### src/rtl/nes_controller_emulator.sv
// rtl/nes_controller_emulator.sv - NES pad responder: answers console LATCH/PULSE with 8 active-low button bits on DATA.
module nes_controller_emulator #(
  parameter logic        PAD_LEVEL = 1'b0,
  parameter logic [15:0] TIMEOUT   = 16'd50000
) (
  input  logic       clk,
  input  logic       reset,
  input  logic [7:0] buttons,
  input  logic       nes_latch,
  input  logic       nes_pulse,
  output logic       nes_data,
  output logic       busy,
  output logic       frame_done,
  output logic [3:0] bit_count
);

  typedef enum logic [1:0] {S_IDLE, S_LOAD, S_SHIFT, S_DONE} state_t;

  state_t      state, state_next;
  logic [7:0]  sr, sr_next;
  logic [3:0]  bit_count_next;
  logic [15:0] idle_cnt, idle_next;
  logic        frame_done_next, nes_data_next, busy_next;

  logic latch_s1, latch_s2, latch_s3;
  logic pulse_s1, pulse_s2, pulse_s3;
  logic latch_fall, pulse_rise;

  // Console signals are asynchronous; s3 only exists to give a one-cycle edge detect.
  always_ff @(posedge clk) begin
    if (reset) begin
      latch_s1 <= 1'b0;
      latch_s2 <= 1'b0;
      latch_s3 <= 1'b0;
      pulse_s1 <= 1'b0;
      pulse_s2 <= 1'b0;
      pulse_s3 <= 1'b0;
    end else begin
      latch_s1 <= nes_latch;
      latch_s2 <= latch_s1;
      latch_s3 <= latch_s2;
      pulse_s1 <= nes_pulse;
      pulse_s2 <= pulse_s1;
      pulse_s3 <= pulse_s2;
    end
  end

  assign latch_fall = ~latch_s2 & latch_s3;
  assign pulse_rise = pulse_s2 & ~pulse_s3;

  always_ff @(posedge clk) begin
    if (reset) begin
      state      <= S_IDLE;
      sr         <= 8'hFF;
      bit_count  <= 4'd0;
      idle_cnt   <= 16'd0;
      frame_done <= 1'b0;
      nes_data   <= 1'b1;
      busy       <= 1'b0;
    end else begin
      state      <= state_next;
      sr         <= sr_next;
      bit_count  <= bit_count_next;
      idle_cnt   <= idle_next;
      frame_done <= frame_done_next;
      nes_data   <= nes_data_next;
      busy       <= busy_next;
    end
  end

  always_comb begin
    state_next      = state;
    sr_next         = sr;
    bit_count_next  = bit_count;
    idle_next       = idle_cnt;
    frame_done_next = 1'b0;

    // A high latch behaves like the 4021 parallel load and overrides everything else.
    if (latch_s2) begin
      state_next     = S_LOAD;
      sr_next        = ~buttons;
      bit_count_next = 4'd0;
      idle_next      = 16'd0;
    end else begin
      case (state)
        S_LOAD: begin
          if (latch_fall) begin
            state_next = S_SHIFT;
            idle_next  = 16'd0;
          end
        end
        S_SHIFT: begin
          if (pulse_rise) begin
            sr_next        = {PAD_LEVEL, sr[7:1]};
            bit_count_next = bit_count + 4'd1;
            idle_next      = 16'd0;
            if (bit_count == 4'd7) begin
              state_next      = S_DONE;
              frame_done_next = 1'b1;
            end
          end else if (idle_cnt == TIMEOUT - 16'd1) begin
            state_next     = S_IDLE;
            bit_count_next = 4'd0;
            idle_next      = 16'd0;
          end else begin
            idle_next = idle_cnt + 16'd1;
          end
        end
        default: begin
        end
      endcase
    end

    case (state_next)
      S_IDLE:  nes_data_next = 1'b1;
      S_DONE:  nes_data_next = PAD_LEVEL;
      default: nes_data_next = sr_next[0];
    endcase
    busy_next = (state_next == S_LOAD) || (state_next == S_SHIFT);
  end

endmodule
### config.mk
export PLATFORM = asap7
export DESIGN_NAME = nes_controller_emulator
export DESIGN_NICKNAME = d
export VERILOG_FILES = /design/src/rtl/nes_controller_emulator.sv
export SDC_FILE = /design/constraint.sdc
export NUM_CORES = 1
export LEC_CHECK = 0
export BUFFER_PORTS_ARGS = -buffer_cell BUFx2_ASAP7_75t_R
export CAP_MARGIN = 20
export CORE_MARGIN = 1.5
export CORE_UTILIZATION = 47
export CORNER = WC
export CTS_BUF_LIST = BUFx8_ASAP7_75t_R BUFx16f_ASAP7_75t_R
export DETAILED_ROUTE_END_ITERATION = 12
export PLACE_DENSITY = 0.76
export SYNTH_ARGS = -nofsm -noshare
export SYNTH_HDL_FRONTEND = slang
export SYNTH_SLANG_ARGS = --single-unit
### constraint.sdc
# times in ps, capacitances in fF
create_clock -name clk -period 520 [get_ports clk]
set_clock_uncertainty 10 [all_clocks]
set_input_delay 156 -clock clk [delete_from_list [all_inputs] [get_ports clk]]
set_output_delay 156 -clock clk [all_outputs]
set_load 10 [all_outputs]
==> results of run 1 <==
## cell families (layout without fill, tap and decap cells)
group                  Yosys count  after routing  share of synthesized area, %
AND/OR/NAND/NOR                 91             91                          30.0
AO/OA/AOI/OAI                   42             42                          17.6
buffers and inverters           42             58                          8.61
flip-flops                      39             39                          40.4
XOR/XNOR                         6              6                          3.42
## sequential cells by signal (all words and copies together), names as in the netlist
name and cells:
bit_count 4, busy 1, frame_done 1, idle_cnt 16, latch_s1 1, latch_s2 1, latch_s3 1, nes_data 1
pulse_s1 1, pulse_s2 1, pulse_s3 1, sr 8, state 2
## cells in the mapped netlist
| cell type | instances | area [um^2] |
|---|---|---|
| OR4x2 | 1 | 0.117 |
| AND3x1 | 10 | 0.875 |
| XNOR2x2 | 3 | 0.481 |
| AND5x1 | 3 | 0.350 |
| AO22x2 | 1 | 0.146 |
| BUFx6f | 1 | 0.146 |
| AO31x2 | 1 | 0.233 |
| XOR2x2 | 3 | 0.481 |
| OAI21x1 | 5 | 0.583 |
| INVx2 | 1 | 0.0583 |
| NOR2x1 | 18 | 1.57 |
| AOI21x1 | 4 | 0.467 |
| AO21x1 | 8 | 0.700 |
| AOI22x1 | 1 | 0.146 |
| OA211x2 | 10 | 1.17 |
| OR4x1 | 7 | 0.714 |
| BUFx3 | 2 | 0.175 |
| BUFx4f | 2 | 0.233 |
| BUFx2 | 8 | 0.583 |
| OR2x2 | 3 | 0.262 |
| AO32x1 | 1 | 0.117 |
| DFFHQNx1 | 39 | 11.4 |
| NAND2x2 | 1 | 0.146 |
| AOI211x1 | 3 | 0.525 |
| AND4x1 | 3 | 0.306 |
| AO221x1 | 1 | 0.146 |
| OR3x1 | 17 | 1.49 |
| OR5x1 | 4 | 0.467 |
| AND2x2 | 14 | 1.22 |
| OA21x2 | 7 | 0.714 |
| INVx1 | 28 | 1.22 |
| AND3x2 | 2 | 0.204 |
| NAND2x1 | 8 | 0.700 |
## power by group
| group | leakage, nW | internal, mW | switching, mW |
|---|---|---|---|
| Sequential | 107 | 0.0717 | 0.00104 |
| Clock | 23.0 | 0.0324 | 0.0253 |
| Combinational | 252 | 0.00476 | 0.00493 |
| Total | 381 | 0.109 | 0.0313 |
## final cells by class
type	instances	area [um^2]	share of cell area, %
inverter	29	1.28	4.09
tap	56	1.63	5.20
timing repair buffer	21	1.53	4.88
multi-input combinational	139	14.3	45.7
clock buffer	6	1.05	3.34
clock inverter	2	0.190	0.604
sequential	39	11.4	36.2
## routing by layer
| metal | GRT usage, % | wire length, um | up-vias |
|---|---|---|---|
| M5 | 1.73 | 16 | 0 |
| M7 | 0 | 0 | - |
| M2 | 11.8 | 197 | 961 |
| M3 | 8.23 | 183 | 65 |
| M1 | - | - | 781 |
| M4 | 2.17 | 29 | 18 |
| M6 | 0 | 0 | 0 |
## stage by stage
| stage | std cells | hold WS, ps | setup WS (ps) | cell area (um^2) |
|---|---|---|---|---|
| CTS | 292 | 62.6 | 66.5 | 31.4 |
| global placement | 284 | 61.9 | 52.6 | 30.2 |
| finish | 292 | 62.9 | 69.3 | 31.4 |
| global route | 292 | 66.2 | 46.4 | 31.4 |
| detailed placement | 284 | 62.3 | 49.7 | 30.2 |
| floorplan | 220 | 61.7 | 75.1 | 28.1 |
## how the worst min path moves through the flow
stage | startpoint | end | slack (ps) | cells past startpoint
2_1_floorplan | latch_s1$_SDFF_PP0_ | latch_s2$_SDFF_PP0_ | 62 | 1
3_3_place_gp | pulse_s1$_SDFF_PP0_ | pulse_s2$_SDFF_PP0_ | 62 | 1
3_5_place_dp | pulse_s1$_SDFF_PP0_ | pulse_s2$_SDFF_PP0_ | 62 | 1
4_1_cts | pulse_s1$_SDFF_PP0_ | pulse_s2$_SDFF_PP0_ | 63 | 1
5_1_grt | latch_s1$_SDFF_PP0_ | latch_s2$_SDFF_PP0_ | 66 | 1
6_report | pulse_s1$_SDFF_PP0_ | pulse_s2$_SDFF_PP0_ | 63 | 1
==> impl_metrics.json, run 1 <==
{
  "tns_ps": 0,
  "grt_pass1_vias": 1681,
  "cts_buffer_depth": 2,
  "grt_usage_pct": 4.87,
  "num-nets-final": 247,
  "ys_warn_count": 1,
  "die-width_um": 10.7,
  "drive_above_1_share_pct": 32.2,
  "cts_tree": "done",
  "cp_cell_sequence": "NOR2x1, AND5x1, AO22x2, AOI21x1, AND3x2",
  "ys_types": 33,
  "path_delay_family": "simple AND/OR/NAND/NOR gates",
  "critical_path.endpoint": "idle_cnt[13]$_SDFFE_PP0P_",
  "start_kind": "flop",
  "mostFrequentLayoutCell": "DFFHQNx1",
  "postRouteAntennaNets": 0,
  "worst_pin_slew_ps": 159,
  "post_drt_wl_per_cell_um": 1.46,
  "required_ps": 559,
  "fill_cells": 301,
  "seq_area_frac_synth_pct": 40.4,
  "cp_max_fo": 15,
  "synthesis.area_um2": 28.1,
  "cts_made_buffers": 5,
  "p_per_area_nw_per_um2": 4480,
  "clk_pin_slew_worst_paths_ps": 25,
  "clkLatencyLatePin_ps": 68,
  "min_period_over_period_pct": 86.7,
  "hold_violations": 0,
  "maxCapViolations": 0,
  "via_per_inst": 6.25,
  "reg2reg_depth": 5,
  "io_buffers": 18,
  "rsz0062_at_grt": "no",
  "ctsResizeCount": 0,
  "wirelength_um": 427,
  "antenna_cells": 0,
  "worst_hold_path_type": "flop to flop",
  "hold_buffers": 0,
  "io-pin-count": 19,
  "htree_levels": 2,
  "status": "complete, no violations",
  "die_area_um2": 115,
  "worst-r2r-setup-slack_ps": 69,
  "worstPathArrival_ps": 489,
  "grt_overflow": 0,
  "drc": 0,
  "peakVddDrop_v": 0.00142,
  "grt_max_degree": 20,
  "rows": 28,
  "grt_first_pass_wirelength_um": 727,
  "critical_path.endpoint_type": "flop",
  "drt_first_pass_iters": 2,
  "final_core_util_pct": 53.8,
  "power_uw": 141,
  "leakagePower_nw": 381,
  "cts-root-buf": "BUFx8",
  "slew_headroom_pct": 50.3,
  "syn-instance-count": 220,
  "initial_utilization_pct": 48.2,
  "critPathMaxStageDelay_ps": 113,
  "clock-sinks": 39,
  "max_freq_mhz": 2220,
  "r2r-end": "idle_cnt[13]$_SDFFE_PP0P_",
  "synth_seq_cells": 39,
  "setup_viol_count_final": 0,
  "min_period_ps": 451,
  "vias": 1825,
  "crit_cells": 5,
  "avgSynthCellArea_um2": 0.128,
  "cts_setup_buffers": 0,
  "die_y_um": 10.7,
  "maxSlewViolCount": 0,
  "path_class": "flop to flop",
  "reg2reg_from": "idle_cnt[8]$_SDFFE_PP0P_",
  "core_area_um2": 58.4,
  "syn_to_final_growth_pct": 11.6,
  "place_congestion": 0.513,
  "synth_nets": 232,
  "hpwl_um": 312,
  "startpoint": "idle_cnt[8]$_SDFFE_PP0P_",
  "drt_iter0_drc": 58,
  "path_buf_inv": 0,
  "slowest_stage": "DFFHQNx1",
  "final_cell_mix": "DFFHQNx1, INVx1, BUFx2"
}
Power figures use the tool's default switching activity.
==> run 2, diff against run 1 <==
Settings changed: PLACE_DENSITY 0.76 to unset, PLACE_DENSITY_LB_ADDON set to 0.25.
==> impl_metrics.json, run 2 (same netlist as run 1, synthesis figures left out) <==
{
  "hold_violations": 0,
  "final_core_util_pct": 53.8,
  "required_ps": 558,
  "die-width_um": 10.7,
  "grt_pass1_vias": 1730,
  "placed_cells": 285,
  "min_period_over_period_pct": 88.0,
  "grt_first_pass_wirelength_um": 740,
  "worst_pin_slew_ps": 169,
  "worstPathArrival_ps": 495,
  "wirelength_um": 432,
  "drt_iter0_drc": 59,
  "grt_overflow": 0,
  "worst_hold_path_type": "flop to flop",
  "maxCapViolations": 0,
  "grt_max_degree": 20,
  "cts_setup_buffers": 0,
  "leakagePower_nw": 382,
  "fin_hold_ws_ps": 62.3,
  "place_congestion": 0.520,
  "post_drt_wl_per_cell_um": 1.47,
  "path_class": "flop to flop",
  "largest_reg_flops": 16,
  "reg_top3": "idle_cnt: 16 flops, sr: 8 flops, bit_count: 4 flops",
  "clk_pin_slew_worst_paths_ps": 23,
  "hpwl_um": 321,
  "critical_path.endpoint_type": "flop",
  "vias": 1850,
  "status": "complete, no violations",
  "p_per_area_nw_per_um2": 4400,
  "start_kind": "flop",
  "dpl_cell_area_um2": 30.2,
  "drt_first_pass_iters": 3,
  "stdcell_area_um2": 31.4,
  "mostFrequentLayoutCell": "DFFHQNx1",
  "die_y_um": 10.7,
  "drive_above_1_share_pct": 32.1,
  "rows": 28,
  "maxSlewViolCount": 0,
  "syn_to_final_growth_pct": 11.7,
  "rsz0062_at_grt": "no",
  "final_cell_mix": "DFFHQNx1, INVx1, BUFx2",
  "cp_max_fo": 15,
  "max_freq_mhz": 2190,
  "initial_utilization_pct": 48.2,
  "tns_ps": 0,
  "io-pin-count": 19,
  "num-nets-final": 248,
  "cts-root-buf": "BUFx8",
  "hold_buffers": 0,
  "clkLatencyLatePin_ps": 68,
  "cts_tree": "done",
  "ctsResizeCount": 0,
  "grt_usage_pct": 5.08,
  "antenna_cells": 0,
  "via_per_inst": 6.31,
  "setup_viol_count_final": 0,
  "htree_levels": 2,
  "slew_headroom_pct": 47.3,
  "io_buffers": 18,
  "postRouteAntennaNets": 0,
  "drc": 0,
  "clock-sinks": 39,
  "die_area_um2": 115,
  "peakVddDrop_v": 0.00109,
  "cts_buffer_depth": 2,
  "final_cell_count_no_fill": 293,
  "cts_made_buffers": 5,
  "regMostFlops": "idle_cnt",
  "min_period_ps": 458,
  "core_area_um2": 58.4
}
[run 2: per-stage QoR]
stage	setup slack (ps)	total power, mW
after floorplan	75.1	0.0834
after global placement	51.0	0.0851
after detailed placement	48.6	0.0851
after CTS	59.9	0.139
after global routing	40.1	0.142
final	62.4	0.138
[run 2: layer usage]
metal / share of wire, % / routed length [um] / track usage [%] / vias up
M4: 10 / 43 / 2.64 / 14
M2: 38 / 162 / 10.7 / 977
M3: 49 / 212 / 9.82 / 76
M6: 0 / 0 / 0 / 0
M7: 0 / 0 / 0 / -
M1: - / - / - / 783
M5: 3.0 / 13 / 1.66 / 0
[run 2: power breakdown]
part           internal (mW)  switching (mW)  leakage [nW]
combinational        0.00476         0.00481           253
sequential            0.0717         0.00106           107
clock                 0.0319          0.0238          21.9
total                  0.108          0.0296           382
[run 2: worst paths after layout]
check | endpoint | slack (ps) | start | cells past startpoint
worst max-delay path | idle_cnt[5]$_SDFFE_PP0P_ | 62 | idle_cnt[8]$_SDFFE_PP0P_ | 5
worst min register to register | latch_s2$_SDFF_PP0_ | 62 | latch_s1$_SDFF_PP0_ | 1
worst max register to register | idle_cnt[5]$_SDFFE_PP0P_ | 62 | idle_cnt[8]$_SDFFE_PP0P_ | 5
worst min-delay path | latch_s2$_SDFF_PP0_ | 62 | latch_s1$_SDFF_PP0_ | 1
[run 2: area by class of cell]
cell class	instances	area, um^2
Timing Repair Buffer	22	1.60
Clock inverter	2	0.146
Clock buffer	6	1.05
Multi-Input combinational cell	139	14.3
Inverter	29	1.28
Fill cell	316	27.0
Sequential cell	39	11.4
Tap cell	56	1.63
[run 2: critical path, stage by stage (launching register included)]
cell      delay [ps]
DFFHQNx1         114
NOR2x1            50
AND5x1            60
AO22x2            50
AOI21x1           79
AND3x2            72
==> run 3, diff against run 2 <==
Settings changed: CTS_BUF_LIST BUFx8_ASAP7_75t_R BUFx16f_ASAP7_75t_R to unset, SKIP_CTS_REPAIR_TIMING set to 1.
==> impl_metrics.json, run 3 (same netlist as run 1, synthesis figures left out) <==
{
  "leakagePower_nw": 369,
  "clock-sinks": 39,
  "critical_path.endpoint_type": "flop",
  "stdcell_area_um2": 30.9,
  "drive_above_1_share_pct": 32.5,
  "num-nets-final": 248,
  "min_period_ps": 472,
  "place_congestion": 0.520,
  "slowest_stage": "DFFHQNx1",
  "fin_hold_ws_ps": 61.0,
  "antenna_cells": 0,
  "initial_utilization_pct": 48.2,
  "required_ps": 567,
  "postRouteAntennaNets": 0,
  "tns_ps": 0,
  "maxCapViolations": 0,
  "grt_pass1_vias": 1720,
  "path_delay_family": "simple AND/OR/NAND/NOR gates",
  "reg_top3": "idle_cnt: 16 flops, sr: 8 flops, bit_count: 4 flops",
  "maxSlewViolCount": 0,
  "min_period_over_period_pct": 90.8,
  "clkLatencyLatePin_ps": 81,
  "cp_cell_sequence": "NOR2x1, AND5x1, AO22x2, AOI21x1, AND3x2",
  "cp_max_fo": 15,
  "placed_cells": 285,
  "worstPathArrival_ps": 519,
  "post_drt_wl_per_cell_um": 1.45,
  "max_freq_mhz": 2120,
  "largest_reg_flops": 16,
  "syn_to_final_growth_pct": 9.80,
  "hpwl_um": 321,
  "p_per_area_nw_per_um2": 3820,
  "final_cell_mix": "DFFHQNx1, INVx1, BUFx2",
  "path_buf_inv": 0,
  "hold_violations": 0,
  "cts_made_buffers": 5,
  "grt_usage_pct": 5.01,
  "start_kind": "flop",
  "worst_hold_path_type": "flop to flop",
  "cts_buffer_depth": 2,
  "wirelength_um": 426,
  "cts-root-buf": "BUFx2",
  "die_area_um2": 115,
  "fill_cells": 315,
  "mostFrequentLayoutCell": "DFFHQNx1",
  "peakVddDrop_v": 0.00107,
  "setup_viol_count_final": 0,
  "final_cell_count_no_fill": 293,
  "grt_first_pass_wirelength_um": 738,
  "cts_tree": "done",
  "grt_max_degree": 20,
  "drt_first_pass_iters": 3,
  "regMostFlops": "idle_cnt",
  "via_per_inst": 6.18,
  "dpl_cell_area_um2": 30.2,
  "io-pin-count": 19,
  "path_class": "flop to flop",
  "critPathMaxStageDelay_ps": 124,
  "die_y_um": 10.7,
  "grt_overflow": 0,
  "core_area_um2": 58.4,
  "worst_pin_slew_ps": 167,
  "clk_pin_slew_worst_paths_ps": 58,
  "rows": 28,
  "htree_levels": 2,
  "drt_iter0_drc": 61,
  "slew_headroom_pct": 47.7,
  "drc": 0,
  "final_core_util_pct": 52.9,
  "io_buffers": 18,
  "die-width_um": 10.7,
  "status": "complete, no violations",
  "rsz0062_at_grt": "no",
  "vias": 1812
}
run 3: metal layers:
metal | global-route usage (%) | routed length [um] | part of all wire [%]
M2 | 10.8 | 168 | 39
M3 | 9.68 | 207 | 49
M4 | 2.64 | 38 | 8.9
M5 | 1.33 | 12 | 2.8
M6 | 0 | 0 | 0
M7 | 0 | 0 | 0
run 3: layout make-up:
| type | count | area, um^2 | area share, % |
|---|---|---|---|
| Clock inverter | 1 | 0.102 | 0.331 |
| Sequential cell | 39 | 11.4 | 36.8 |
| Timing Repair Buffer | 22 | 1.60 | 5.19 |
| Inverter | 29 | 1.28 | 4.15 |
| Tap cell | 56 | 1.63 | 5.29 |
| Multi-Input combinational cell | 139 | 14.3 | 46.4 |
| Clock buffer | 7 | 0.554 | 1.79 |
run 3: stage by stage:
stage	setup slack, ps	total power, mW
after floorplan	75.1	0.0834
after global placement	51.0	0.0851
after detailed placement	48.6	0.0851
after CTS	46.2	0.118
after global routing	24.7	0.122
final	47.9	0.118
run 3: worst paths after layout:
check                                 from                  endpoint  slack, ps  cells after the start
setup / recovery  idle_cnt[8]$_SDFFE_PP0P_  idle_cnt[5]$_SDFFE_PP0P_         48                      5
hold / removal         latch_s1$_SDFF_PP0_       latch_s2$_SDFF_PP0_         61                      1
setup reg to reg  idle_cnt[8]$_SDFFE_PP0P_  idle_cnt[5]$_SDFFE_PP0P_         48                      5
hold reg to reg        latch_s1$_SDFF_PP0_       latch_s2$_SDFF_PP0_         61                      1
run 3: power breakdown:
group / internal [mW] / switching [mW] / leakage [nW] / total (mW)
clock: 0.0129 / 0.0230 / 9.31 / 0.0359
combinational: 0.00476 / 0.00482 / 253 / 0.00983
sequential: 0.0710 / 0.00105 / 107 / 0.0722
